[config.mk]
export PLATFORM = asap7
export DESIGN_NAME = ir_fetch_unit
export DESIGN_NICKNAME = d
export VERILOG_FILES = /design/src/rtl/lc3_pkg.sv /design/src/rtl/ir_fetch_unit.sv
export SDC_FILE = /design/constraint.sdc
export NUM_CORES = 1
export LEC_CHECK = 0
export BUFFER_PORTS_ARGS = -buffer_cell BUFx2_ASAP7_75t_R
export CORE_MARGIN = 0.75
export CORE_UTILIZATION = 58
export CORNER = TC
export DETAILED_ROUTE_END_ITERATION = 6
export GPL_ROUTABILITY_DRIVEN = 1
export PLACE_DENSITY = 0.87
export SYNTH_ARGS = -nofsm -noshare
export SYNTH_HDL_FRONTEND = slang
export SYNTH_SLANG_ARGS = --single-unit
[constraint.sdc]
# times in ps, capacitances in fF
create_clock -name Clk -period 670 [get_ports Clk]
set_clock_uncertainty 15 [all_clocks]
set_input_delay 201 -clock Clk [delete_from_list [all_inputs] [get_ports Clk]]
set_output_delay 201 -clock Clk [all_outputs]
set_load 10 [all_outputs]
[src/rtl/lc3_pkg.sv]
// -----------------------------------------------------------------------------
// lc3_pkg
// Shared definitions for the LC-3 datapath blocks: the default datapath width,
// the instruction-fetch FSM state type and the 4-bit opcode encodings found in
// IR[15:12].
// -----------------------------------------------------------------------------
package lc3_pkg;

    localparam int unsigned LC3_WIDTH = 16;

    typedef enum logic [2:0] {
        IDLE       = 3'd0,
        FETCH_ADDR = 3'd1,
        FETCH_WAIT = 3'd2,
        LOAD_IR    = 3'd3,
        HOLD       = 3'd4
    } fetch_state_t;

    localparam logic [3:0] OP_BR   = 4'h0;
    localparam logic [3:0] OP_ADD  = 4'h1;
    localparam logic [3:0] OP_LD   = 4'h2;
    localparam logic [3:0] OP_ST   = 4'h3;
    localparam logic [3:0] OP_JSR  = 4'h4;
    localparam logic [3:0] OP_AND  = 4'h5;
    localparam logic [3:0] OP_LDR  = 4'h6;
    localparam logic [3:0] OP_STR  = 4'h7;
    localparam logic [3:0] OP_RTI  = 4'h8;
    localparam logic [3:0] OP_NOT  = 4'h9;
    localparam logic [3:0] OP_LDI  = 4'hA;
    localparam logic [3:0] OP_STI  = 4'hB;
    localparam logic [3:0] OP_JMP  = 4'hC;
    localparam logic [3:0] OP_RES  = 4'hD;
    localparam logic [3:0] OP_LEA  = 4'hE;
    localparam logic [3:0] OP_TRAP = 4'hF;

endpackage

[src/rtl/ir_fetch_unit.sv]
// -----------------------------------------------------------------------------
// ir_fetch_unit
// Instruction fetch stage of the 16-bit LC-3 datapath. Holds PC, MAR, MDR and
// IR, sequences one memory read per instruction and hands the latched IR to
// decode with a valid/ack handshake. The raw immediate/offset fields are sliced
// here so the downstream sign extenders connect straight to this block.
//
// Ports
//   Clk, Reset           clock, synchronous active-high reset
//   Run                  start fetching from IDLE
//   Halt                 with ir_ack: return to IDLE instead of fetching next
//   mem_req/mem_addr     read request and address (MAR)
//   mem_rdy/mem_rdata    read data valid / read data
//   ir_valid/ir_ack      IR handshake towards decode
//   pc_ld/pc_in          PC redirect (branch/jump target)
//   pc_out               current PC (already past the fetched instruction)
//   ir_out, ir_opcode, ir_imm5, ir_off6, ir_off9, ir_off11   IR and its fields
//   fetch_err            one-cycle pulse on memory timeout
// -----------------------------------------------------------------------------
module ir_fetch_unit
    import lc3_pkg::*;
#(
    parameter int unsigned       WIDTH    = LC3_WIDTH,
    parameter logic [WIDTH-1:0]  RESET_PC = '0,
    parameter int unsigned       WAIT_MAX = 8
) (
    input  logic             Clk,
    input  logic             Reset,
    input  logic             Run,
    input  logic             Halt,
    output logic             mem_req,
    output logic [WIDTH-1:0] mem_addr,
    input  logic             mem_rdy,
    input  logic [WIDTH-1:0] mem_rdata,
    output logic             ir_valid,
    input  logic             ir_ack,
    input  logic             pc_ld,
    input  logic [WIDTH-1:0] pc_in,
    output logic [WIDTH-1:0] pc_out,
    output logic [WIDTH-1:0] ir_out,
    output logic [3:0]       ir_opcode,
    output logic [4:0]       ir_imm5,
    output logic [5:0]       ir_off6,
    output logic [8:0]       ir_off9,
    output logic [10:0]      ir_off11,
    output logic             fetch_err
);

    // Last wait-counter value before the read is declared lost.
    localparam logic [7:0] WAIT_LAST = 8'(WAIT_MAX - 1);

    fetch_state_t     r_state;
    fetch_state_t     w_state_nxt;
    logic             w_timeout;
    logic [WIDTH-1:0] r_pc;
    logic [WIDTH-1:0] r_mar;
    logic [WIDTH-1:0] r_mdr;
    logic [WIDTH-1:0] r_ir;
    logic [7:0]       r_wait_cnt;
    logic             r_fetch_err;

    // Next-state logic. A ready on the final allowed wait cycle is tested
    // first, so it wins over the timeout.
    always_comb begin
        w_state_nxt = r_state;
        w_timeout   = 1'b0;
        case (r_state)
            IDLE: begin
                if (Run) begin
                    w_state_nxt = FETCH_ADDR;
                end
            end
            FETCH_ADDR: begin
                w_state_nxt = FETCH_WAIT;
            end
            FETCH_WAIT: begin
                if (mem_rdy) begin
                    w_state_nxt = LOAD_IR;
                end else if (r_wait_cnt == WAIT_LAST) begin
                    w_timeout   = 1'b1;
                    w_state_nxt = IDLE;
                end
            end
            LOAD_IR: begin
                w_state_nxt = HOLD;
            end
            HOLD: begin
                if (ir_ack) begin
                    w_state_nxt = Halt ? IDLE : FETCH_ADDR;
                end
            end
            default: begin
                w_state_nxt = IDLE;
            end
        endcase
    end

    always_ff @(posedge Clk) begin
        if (Reset) begin
            r_state     <= IDLE;
            r_pc        <= RESET_PC;
            r_mar       <= '0;
            r_mdr       <= '0;
            r_ir        <= '0;
            r_wait_cnt  <= '0;
            r_fetch_err <= 1'b0;
        end else begin
            r_state     <= w_state_nxt;
            r_fetch_err <= w_timeout;
            case (r_state)
                IDLE: begin
                    // A load in the same cycle as Run is seen by FETCH_ADDR,
                    // so the fetch starts from pc_in.
                    if (pc_ld) begin
                        r_pc <= pc_in;
                    end
                end
                FETCH_ADDR: begin
                    r_mar      <= r_pc;
                    r_pc       <= r_pc + WIDTH'(1);
                    r_wait_cnt <= '0;
                end
                FETCH_WAIT: begin
                    if (mem_rdy) begin
                        r_mdr <= mem_rdata;
                    end else if (w_timeout) begin
                        // Undo the increment so the lost instruction is
                        // fetched again on the next Run.
                        r_pc <= r_mar;
                    end else begin
                        r_wait_cnt <= r_wait_cnt + 8'd1;
                    end
                end
                LOAD_IR: begin
                    r_ir <= r_mdr;
                end
                HOLD: begin
                    if (ir_ack && pc_ld) begin
                        r_pc <= pc_in;
                    end
                end
                default: begin
                end
            endcase
        end
    end

    assign mem_req   = (r_state == FETCH_WAIT);
    assign ir_valid  = (r_state == HOLD);
    assign mem_addr  = r_mar;
    assign pc_out    = r_pc;
    assign ir_out    = r_ir;
    assign fetch_err = r_fetch_err;

    // Raw fields only; sign extension happens in the downstream units.
    assign ir_opcode = r_ir[15:12];
    assign ir_imm5   = r_ir[4:0];
    assign ir_off6   = r_ir[5:0];
    assign ir_off9   = r_ir[8:0];
    assign ir_off11  = r_ir[10:0];

endmodule

# [Word level (Yosys, flattened, before mapping)]
# Index checks and enable logic that the tools add are counted.
[word_totals] regBits=76 latchBits=0 ramBits=0 rom_bits=0 output_inout_bits=86 n_memories=0
[op_classes] addsub=2 n_mul=0 div=0 magnitude_cmp=0 n_eq_ne=13 n_shift=0 muxes=17 bitwise_logic=0 n_reduce_logical=8
[op_table] cell="2-to-1 mux 16 bit" n=4
[op_table] cell="one-hot mux 16 bit (4 select lines)" n=1
[op_table] cell="adder 16 x 1 -> 16 bit, second input constant" n=1
[op_table] cell="2-to-1 mux 8 bit" n=2
[op_table] cell="one-hot mux 8 bit (2 select lines)" n=1
[op_table] cell="one-hot mux 3 bit (5 select lines)" n=1
[op_table] cell="2-to-1 mux 3 bit" n=4
[op_table] cell="adder 8 x 1 -> 8 bit, second input constant" n=1
[op_table] cell="== test 8 x 3 -> 1 bit, second input constant" n=1
[op_table] cell="!= test 2 bit, second input constant" n=4
[op_table] cell="== test 3 x 2 -> 1 bit, second input constant" n=2
[op_table] cell="!= test 2 x 1 -> 1 bit, second input constant" n=3
[op_table] cell="AND reduction 3 bit" n=2
[op_table] cell="AND reduction 5 bit" n=1
[op_table] cell="2-to-1 mux 1 bit" n=4
[op_table] cell="nonzero test 4 bit" n=1
[op_table] cell="== test 3 x 1 -> 1 bit, second input constant" n=1
[op_table] cell="== test 3 bit, second input constant" n=1
[op_table] cell="zero test 3 bit" n=1
[op_table] cell="!= test 3 x 1 -> 1 bit, second input constant" n=1
[op_table] cell="AND reduction 2 bit" n=1
[op_table] cell="nonzero test 2 bit" n=1
[op_table] cell="logical AND 1 bit" n=1

# [Depth between registers and ports, before layout]
# Gate-level depths: netlist (run 1).
[depth] word_depth=7 ltp_mapped=8 depth_no_buf=5

# [Worst setup path after synthesis (run 1)]
# OpenSTA, ideal clock, no wires.
[synth_timing] path_type="input-to-reg" from="input ir_ack" to="register r_pc[0], in the netlist pc_out[0]" t_arrival_ps=361.6 t_required_ps=634.8 slack_ps=273.2 path_stages=6 path_cell_list="AND2x2 AO32x1 AO21x1 BUFx2 NAND2x1 OA211x2"
[synth_between] elab_chain_cells=3
[synth_rtl] item="start: declaration" line="ir_fetch_unit.sv:36" text="input logic ir_ack,"
[synth_rtl] item="logical AND 1 bit" line="ir_fetch_unit.sv:138" text="if (ir_ack && pc_ld) begin"
[synth_rtl] item="!= test 2 x 1 -> 1 bit (no source line)"
[synth_rtl] item="AND reduction 5 bit (no source line)"
[synth_rtl] item="end signal: assignment" line="ir_fetch_unit.sv:120" text="r_pc <= r_pc + WIDTH'(1);"
[synth_rtl] item="end signal: assignment" line="ir_fetch_unit.sv:129" text="r_pc <= r_mar;"
[synth_rtl] item="end signal: assignment" line="ir_fetch_unit.sv:139" text="r_pc <= pc_in;"
[synth_rtl] item="end: declaration" line="ir_fetch_unit.sv:55" text="logic [WIDTH-1:0] r_pc;"
# No other way between the ends.
# A chain may end at the register's enable or synchronous reset.

# [Worst setup path after layout (run 1)]
[layout_timing] from="register r_state[1]" to="output mem_req"
[layout_between] elab_chain_cells=1
[layout_rtl] item="start: declaration" line="ir_fetch_unit.sv:52" text="fetch_state_t r_state;"
[layout_rtl] item="start signal: assignment" line="ir_fetch_unit.sv:108" text="r_state <= w_state_nxt;"
[layout_rtl] item="== test 3 x 2 -> 1 bit" line="ir_fetch_unit.sv:148" text="assign mem_req = (r_state == FETCH_WAIT);"
[layout_rtl] item="end: declaration" line="ir_fetch_unit.sv:31" text="output logic mem_req,"
# No other way between the ends.

==> flow_summary.yaml, run 1 <==
run_status:
  status: "finished, final reports clean"
sta:
  worst_pin_slew_ps: 235
  setup_ws_ps: 102
  fin_crit_ps: 568
  hold_ws_ps: 44.7
  grt_setup_unrepaired: "no"
  finalSetupViolCount: 0
  slew_headroom_pct: 26.7
  final_hold_viol_count: 0
  setup-tns-final_ps: 0
  max_freq_mhz: 1760
  slew_viol_final: 0
  fin_crit_sh_pct: 84.8
logic_synthesis:
  synth_xor_xnor_area_share_pct: 0.532
  synth_area_sq_um: 60.3
  ys_seq_elements: 76
  synth_compound_area_share_pct: 30.3
  synth_comb_area_leader: "compound AO/OA/AOI/OAI gates"
  syn_inst: 499
  synth-simple-area-share_pct: 18.0
  synth_adder_area_share_pct: 0
  syn_nets: 538
  synth_cell_types: 32
  syn_area_per_cell_sq_um: 0.121
  yosysSeqAreaShare_pct: 36.8
  ys_warn_count: 1
final_layout:
  utilization_pct: 67.0
  final_layout_size_suffix_gt1_share_pct: 44.1
  final_common_cell: "BUFx2"
  fillers: 485
  multiInputGateArea_sq_um: 29.5
  final_cell_mix: "BUFx2, INVx1, DFFHQNx1, OA211x2, AO21x1"
  diodes: 0
  synthToLayoutAreaGrowth_pct: 12.7
  fin_nets: 605
  regArea_sq_um: 22.2
clocking:
  cts.root.buffer_cell: "BUFx2"
  clockBufferDepth: 2
  worstSkewPairLatency_ps: 66
  clk_pin_slew_ps: 37
  cts_buffers: 9
  clkSinkCount: 76
  cts_setup_buffers: 0
  post_cts_resized: 0
  hold_buffers: 0
  cts_tree: "built"
  cts_max_level: 3
worst_hold_path:
  worstHoldStart: "mem_addr[11]$_SDFFE_PP0P_"
  hp-class: "register to register"
detailed_routing:
  routedWlPerCell_microns: 1.98
  m3_length_microns: 605
  drt-total-wl_mm: 1.27
  dr.pass1.iters: 4
  top_layer: "M5"
  drt_first_iter_violations: 126
  drc_errors: 0
  m4_length_microns: 159
  ant_nets: 0
  via_per_inst: 7.55
  wl_m2_microns: 441
  vias: 4852
placed_design:
  hpwl_microns: 909
  place.gp.congestion: 0.550
  pre_cts_slack_ps: 184
  portBuffers: 124
floorplanning:
  die_h_microns: 11.7
  io-pin-count: 125
  core_area_sq_um: 101
  start_util_pct: 59.4
  die_w_microns: 11.7
  rows: 37
  die_area_sq_um: 137
global_route:
  globalRoute.totalOverflow: 0
  grt_pass1_wl_mm: 2.04
  grt_usage_pct: 11.4
  grt_max_degree: 66
  grt_pass1_vias: 4495
setup_path:
  critPathMaxStageDelay_ps: 92
  r2r-start: "r_state[0]$_SDFFE_PP0P_"
  crit_start: "r_state[1]$_SDFFE_PP0P_"
  crit_chain: "INVx1 > AND2x2 > BUFx2"
  endpoint_kind: "output pin"
  critPathLaunchType: "register"
  worstPathMaxFanout: 21
  required_ps: 454
  path_class: "register to output pin"
  crit_arrival_ps: 352
  cpMaxStageDelayCell: "DFFHQNx1"
power:
  power_uw: 413
  power.density_nw_per_um2: 6080
  irDropWorstVdd_mv: 1.85
  p_leak_nw: 63.6
run:
  maxCapViolCount: 0
[worst max-delay path, delay by kind of cell, from the launching register on]
kind          cells  cell delay (ps)
simple gates      1               64
flops             1               92
buf+inv           2              125
[per-stage QoR]
stage,area [sq um],std cells
after detailed placement,66.4,629
after global routing,67.9,643
final,67.9,643
after global placement,66.4,629
after CTS,67.9,643
after floorplan,60.3,499
[synthesized netlist by cell type, drive strengths merged]
master | n | area [sq um]
OA31 | 2 | 0.437
XOR2 | 2 | 0.321
OA21 | 15 | 1.53
NAND2 | 25 | 2.19
OR4 | 13 | 1.34
AO22 | 14 | 1.84
DFFHQN | 76 | 22.2
AOI21 | 8 | 0.933
AND5 | 2 | 0.233
AO221 | 5 | 0.729
INV | 77 | 3.37
OAI21 | 4 | 0.467
AO222 | 3 | 0.525
OR3 | 20 | 1.76
AND4 | 4 | 0.408
AOI211 | 6 | 1.05
AOI22 | 3 | 0.437
NOR2 | 11 | 0.962
BUF | 70 | 5.31
AND2 | 11 | 0.962
NOR3 | 2 | 0.321
AO32 | 7 | 0.816
OA211 | 59 | 6.88
OR5 | 2 | 0.233
AO21 | 30 | 2.62
AND3 | 11 | 0.962
OR2 | 17 | 1.49
[area by class of cell]
type / count / share of cell area, %
clock buffer: 12 / 2.08
clock inverter: 2 / 0.258
inverter: 77 / 4.96
multi-input combinational: 276 / 43.3
sequential: 76 / 32.6
tap: 74 / 3.18
timing repair buffer: 126 / 13.6
[where the power goes]
group          total [mW]  switching [mW]  internal (mW)
Combinational       0.158           0.103         0.0552
Sequential          0.170          0.0137          0.156
Clock              0.0858          0.0471         0.0387
Total               0.413           0.163          0.250
[cell families after synthesis]
group                     after synthesis
xor gates and xnor gates                2
DFF                                    76
buffers and inverters                 147
AOI/OAI and AO/OA                     156
and+or+nand+nor                       118
[metal layers]
layer  track usage, %  up-vias
M5               4.24        0
M1                  -     1837
M3               22.5      396
M7                  0        -
M2               24.7     2543
M4               4.32       76
M6                  0        0
[path summary, 6_finish.rpt]
check        slack [ps]                   endpoint  depth (start not counted)
max                 102                    mem_req                          3
min                  45  mem_addr[11]$_SDFFE_PP0P_                          1
max reg2reg         237    pc_out[13]$_SDFFE_PP0P_                          5
min reg2reg          45  mem_addr[11]$_SDFFE_PP0P_                          1
[flip-flops by register name, summed over array words and instances (netlist names)]
name	flops
fetch_err	1
ir_out	16
mem_addr	16
pc_out	16
r_mdr	16
r_state	3
r_wait_cnt	8
No activity file was read; power rests on OpenSTA's default activity.
==> run 2: changes to the inputs <==
- ABC_AREA: default -> 1
- CORE_UTILIZATION: 58 -> 50
- PLACE_DENSITY: 0.87 -> 0.79
- clock period: 670 -> 510 ps (I/O delays scaled with it)
==> run 2 against run 1 <==
Net effect: sequential cell count stayed put; count of clock-buffer cells in the layout is 1 lower; sequential power is 60% higher; critical path type unchanged.
==> flow_summary.yaml, run 2 <==
clocking:
  post_cts_resized: 0
  hold_buffers: 0
  cts_setup_buffers: 0
  clk_pin_slew_ps: 27
  clkSinkCount: 76
  cts_max_level: 3
  clockBufferDepth: 2
  cts_buffers: 9
  cts_tree: "built"
  cts.root.buffer_cell: "BUFx4"
  worstSkewPairLatency_ps: 65
setup_path:
  crit_start: "r_state[2]$_SDFFE_PP0P_"
  cpMaxStageDelayCell: "DFFHQNx1"
  timing.rr.end: "pc_out[12]$_SDFFE_PP0P_"
  rr_worst_depth: 8
  r2r-start: "r_state[2]$_SDFFE_PP0P_"
  critPathMaxStageDelay_ps: 101
  critPathLaunchType: "register"
  crit_arrival_ps: 279
  worstPathMaxFanout: 7
  crit_path_end: "mem_req"
  path_class: "register to output pin"
  reg2reg_slack_ps: 139
  required_ps: 342
  endpoint_kind: "output pin"
  crit_chain: "INVx1 > NOR3x1 > BUFx2"
final_layout:
  fin_nets: 686
  final_common_cell: "BUFx2"
  diodes: 0
  synthToLayoutAreaGrowth_pct: 14.6
  fillers: 692
  final_layout_size_suffix_gt1_share_pct: 36.0
  utilization_pct: 58.7
  final_cell_mix: "BUFx2, NAND2x1, NOR2x1, INVx1, DFFHQNx1"
floorplanning:
  core_area_sq_um: 130
  rows: 42
  die_area_sq_um: 171
  die_w_microns: 13.1
  start_util_pct: 51.2
  io-pin-count: 125
  die_h_microns: 13.1
sta:
  fin_crit_sh_pct: 87.7
  setup_ws_ps: 63.0
  final_hold_viol_count: 0
  slew_viol_final: 0
  setup-tns-final_ps: 0
  worst_pin_slew_ps: 119
  fin_crit_ps: 447
  finalSetupViolCount: 0
  max_freq_mhz: 2240
  grt_setup_unrepaired: "no"
  slew_headroom_pct: 62.7
detailed_routing:
  via_per_inst: 6.59
  m3_length_microns: 609
  vias: 4851
  drt-total-wl_mm: 1.31
  drc_errors: 0
  m4_length_microns: 155
  ant_nets: 0
  dr.pass1.iters: 3
  wl_m2_microns: 484
  drt_first_iter_violations: 106
  routedWlPerCell_microns: 1.78
logic_synthesis:
  ys_seq_elements: 76
  synth_area_leaders: "DFFHQNx1, NAND2x1, NOR2x1"
  syn_nets: 601
  synthTopCellsByCount: "NAND2x1, NOR2x1, INVx1"
  yosysSeqAreaShare_pct: 33.2
  synth_most_common_cell: "NAND2x1"
  ys_warn_count: 1
  syn_inst: 562
  async_reset_ff_share_pct: 0
  syn_area_per_cell_sq_um: 0.119
  synth_area_sq_um: 66.8
  synth_cell_types: 26
  ys.flop_type: "DFFHQNx1"
  synth_area_leader_cell: "DFFHQNx1"
  synth_top_area_share_pct: 33.2
global_route:
  grt_pass1_vias: 4590
  globalRoute.totalOverflow: 0
  grt_usage_pct: 9.75
  grt_max_degree: 34
  grt_pass1_wl_mm: 2.08
power:
  power.density_nw_per_um2: 11200
  irDropWorstVdd_mv: 2.27
  power_uw: 858
  p_leak_nw: 68.1
placed_design:
  portBuffers: 124
  place.gp.congestion: 0.581
  pre_cts_slack_ps: 118
  hpwl_microns: 991
worst_hold_path:
  hp-class: "register to register"
run_status:
  status: "finished, final reports clean"
run:
  maxCapViolCount: 0
-- run 2: cell types whose count changed after synthesis, moves of 17 or more --
cell / previous run / this run
AO21x1: 30 / 13
AOI21x1: 8 / 33
NAND2x1: 25 / 82
NOR2x1: 11 / 80
OA211x2: 59 / 39
OAI21x1: 4 / 34
OR2x2: 17 / 0
OR3x1: 19 / 1
-- run 2: cell type report --
| cell class | count | area (sq um) | share of cell area, % |
|---|---|---|---|
| clock buffers | 11 | 1.43 | 1.87 |
| clock inverters | 5 | 0.700 | 0.914 |
| inverters | 83 | 3.75 | 4.89 |
| multi-input cells | 344 | 36.2 | 47.3 |
| flip-flops and latches | 76 | 22.2 | 28.9 |
| well taps | 84 | 2.45 | 3.20 |
| repair buffers | 133 | 9.89 | 12.9 |
-- run 2: power breakdown --
part	leakage, nW	internal [mW]	total (mW)	switching, mW
Combinational	48.8	0.127	0.455	0.328
Sequential	16.9	0.240	0.272	0.0323
Clock	2.46	0.0591	0.131	0.0715
Total	68.1	0.426	0.858	0.432
-- run 2: stage by stage --
| step | std cells | hold WS (ps) | instance area [sq um] |
|---|---|---|---|
| finish | 736 | 56.5 | 76.6 |
| floorplan | 562 | 53.0 | 66.8 |
| CTS | 736 | 56.1 | 76.6 |
| global route | 736 | 58.8 | 76.6 |
| global placement | 720 | 55.5 | 74.4 |
| detailed placement | 720 | 56.2 | 74.4 |
-- run 2: how the worst min path moves through the flow --
stage | slack, ps | to | cells after the start | from
after CTS | 56 | r_wait_cnt[6]$_SDFFE_PP0P_ | 3 | r_wait_cnt[6]$_SDFFE_PP0P_
after global placement | 55 | r_wait_cnt[6]$_SDFFE_PP0P_ | 3 | r_wait_cnt[6]$_SDFFE_PP0P_
after global routing | 59 | r_wait_cnt[6]$_SDFFE_PP0P_ | 3 | r_wait_cnt[6]$_SDFFE_PP0P_
after detailed placement | 56 | r_wait_cnt[6]$_SDFFE_PP0P_ | 3 | r_wait_cnt[6]$_SDFFE_PP0P_
final | 56 | r_wait_cnt[6]$_SDFFE_PP0P_ | 3 | r_wait_cnt[6]$_SDFFE_PP0P_
after floorplan | 53 | r_wait_cnt[6]$_SDFFE_PP0P_ | 3 | r_wait_cnt[6]$_SDFFE_PP0P_
-- run 2: routing by layer --
metal  vias up  global-route usage (%)  share of wire (%)
M1        1922                       -                  -
M2        2544                    21.3                 37
M3         308                    19.1                 46
M4          77                    3.59                 12
M5           0                    3.73                4.7
M6           0                       0                  0
M7           -                       0                  0
-- run 2: worst max-delay path: cells and delay by family (launching register included) --
kind,cells,cell delay (ps)
flops,1,101
buf+inv,2,84
simple gates,1,26
-- run 2: logic make-up after synthesis --
group	count (synthesis)	share of synthesized area, %
buffers and inverters	142	12.6
AND/OR/NAND/NOR	195	28.7
XOR/XNOR	6	1.44
AO/OA/AOI/OAI	143	24.0
flip-flops	76	33.2
==> run 3: changes to the inputs <==
--- a/config.mk
+++ b/config.mk
@@ -8,2 +8,3 @@
 export ABC_AREA = 1
+export ABC_CLOCK_PERIOD_IN_PS = 510
 export BUFFER_PORTS_ARGS = -buffer_cell BUFx2_ASAP7_75t_R
@@ -15,2 +16,3 @@
 export PLACE_DENSITY = 0.79
+export SLEW_MARGIN = 10
 export SYNTH_ARGS = -nofsm -noshare
==> constraint.sdc (replaced) <==
# times in ps, capacitances in fF
create_clock -name Clk -period 510 [get_ports Clk]
set_clock_uncertainty 15 [all_clocks]
set_input_delay 76.5 -clock Clk [delete_from_list [all_inputs] [get_ports Clk]]
set_output_delay 76.5 -clock Clk [all_outputs]
set_load 10 [all_outputs]
==> run 3 against run 2 <==
Net effect: first-iteration DRC count down 24%; clock power up 33%; design area up 0.59%; sequential power about the same; power up 4.9%; die area unchanged; non-clock buffer count down 2; sequential share of layout area down 0.17 points; global-route usage up 0.22 points; sequential cell count unchanged; critical endpoint unchanged; largest power group unchanged.
==> flow_summary.yaml, run 3 (synthesis gave the netlist of run 2 again) <==
clocking:
  clockBufferDepth: 2
  post_cts_resized: 0
  cts_max_level: 3
  hold_buffers: 0
  clkSinkCount: 76
  cts_setup_buffers: 0
  cts_tree: "built"
  cts.root.buffer_cell: "BUFx4"
  clk_pin_slew_ps: 26
  cts_buffers: 9
  worstSkewPairLatency_ps: 65
sta:
  final_hold_viol_count: 0
  finalSetupViolCount: 0
  grt_setup_unrepaired: "no"
  setup-tns-final_ps: 0
  slew_viol_final: 0
  fin_crit_sh_pct: 86.9
  worst_pin_slew_ps: 128
  slew_headroom_pct: 60.0
  fin_crit_ps: 443
  max_freq_mhz: 2260
floorplanning:
  die_h_microns: 13.1
  die_area_sq_um: 171
  die_w_microns: 13.1
  core_area_sq_um: 130
  io-pin-count: 125
  rows: 42
  start_util_pct: 51.2
final_layout:
  diodes: 0
  synthToLayoutAreaGrowth_pct: 15.3
  final_layout_size_suffix_gt1_share_pct: 35.7
  fin_nets: 684
  final_common_cell: "BUFx2"
  finish.instance_area_sq_um: 77.0
  final_cell_mix: "BUFx2, NAND2x1, NOR2x1, INVx1, DFFHQNx1"
detailed_routing:
  drc_errors: 0
  drt-total-wl_mm: 1.32
  via_per_inst: 6.46
  routedWlPerCell_microns: 1.80
  drt_first_iter_violations: 81
  vias: 4737
  dr.pass1.iters: 4
  ant_nets: 0
placed_design:
  placed_area_sq_um: 74.3
  hpwl_microns: 993
  portBuffers: 124
  place.gp.congestion: 0.544
power:
  irDropWorstVdd_mv: 2.96
  power.density_nw_per_um2: 11700
  p_leak_nw: 69.3
global_route:
  grt_usage_pct: 9.96
  grt_pass1_vias: 4584
  grt_max_degree: 34
  globalRoute.totalOverflow: 0
  grt_pass1_wl_mm: 2.13
setup_path:
  required_ps: 419
  worstPathMaxFanout: 9
  critPathLaunchType: "register"
  crit_arrival_ps: 352
  endpoint_kind: "output pin"
  path_class: "register to output pin"
run_status:
  status: "finished, final reports clean"
worst_hold_path:
  hp-class: "input pin to register"
run:
  maxCapViolCount: 0
run 3: metrics by stage:
stage               instances  util [%]  hold slack, ps  worst slack [ps]  power (mW)
floorplan                 562         -            53.0               198       0.674
global placement          718      56.9            55.9               132       0.729
detailed placement        718      56.9            56.0               122       0.735
CTS                       733      59.1            23.5              61.8       0.904
global route              733      59.1            19.9              52.0       0.928
finish                    733      59.1            25.8              66.9       0.900
run 3: final cells by class:
class	count	area [sq um]
clock inverters	1	0.117
inverters	83	3.75
multi-input cells	344	36.2
fillers	675	53.4
well taps	84	2.45
repair buffers	131	9.71
clock buffers	14	2.64
flip-flops and latches	76	22.2
run 3: final timing paths:
path	startpoint	to	slack, ps	cells past startpoint
max	r_state[2]$_SDFFE_PP0P_	mem_req	67	4
min	mem_rdata[13]	r_mdr[13]$_SDFFE_PP0P_	26	2
max reg2reg	r_state[1]$_SDFFE_PP0P_	pc_out[0]$_SDFFE_PP0P_	121	6
min reg2reg	r_wait_cnt[6]$_SDFFE_PP0P_	r_wait_cnt[6]$_SDFFE_PP0P_	57	3
run 3: per-layer routing:
| metal | up-vias | wire length, microns | global-route usage, % |
|---|---|---|---|
| M7 | - | 0 | 0 |
| M6 | 0 | 0 | 0 |
| M5 | 0 | 58 | 3.66 |
| M4 | 66 | 136 | 3.14 |
| M3 | 291 | 607 | 19.4 |
| M2 | 2463 | 514 | 22.5 |
| M1 | 1917 | - | - |
run 3: worst max-delay path, cell delays in order (launching register included):
cell	delay [ps]
DFFHQNx1	99
INVx1	39
NOR3x1	64
BUFx3	41
BUFx2	40
run 3: where the power goes:
part	leakage, nW	internal [mW]	switching [mW]
clock	3.99	0.108	0.0667
sequential	16.9	0.240	0.0326
combinational	48.4	0.126	0.327
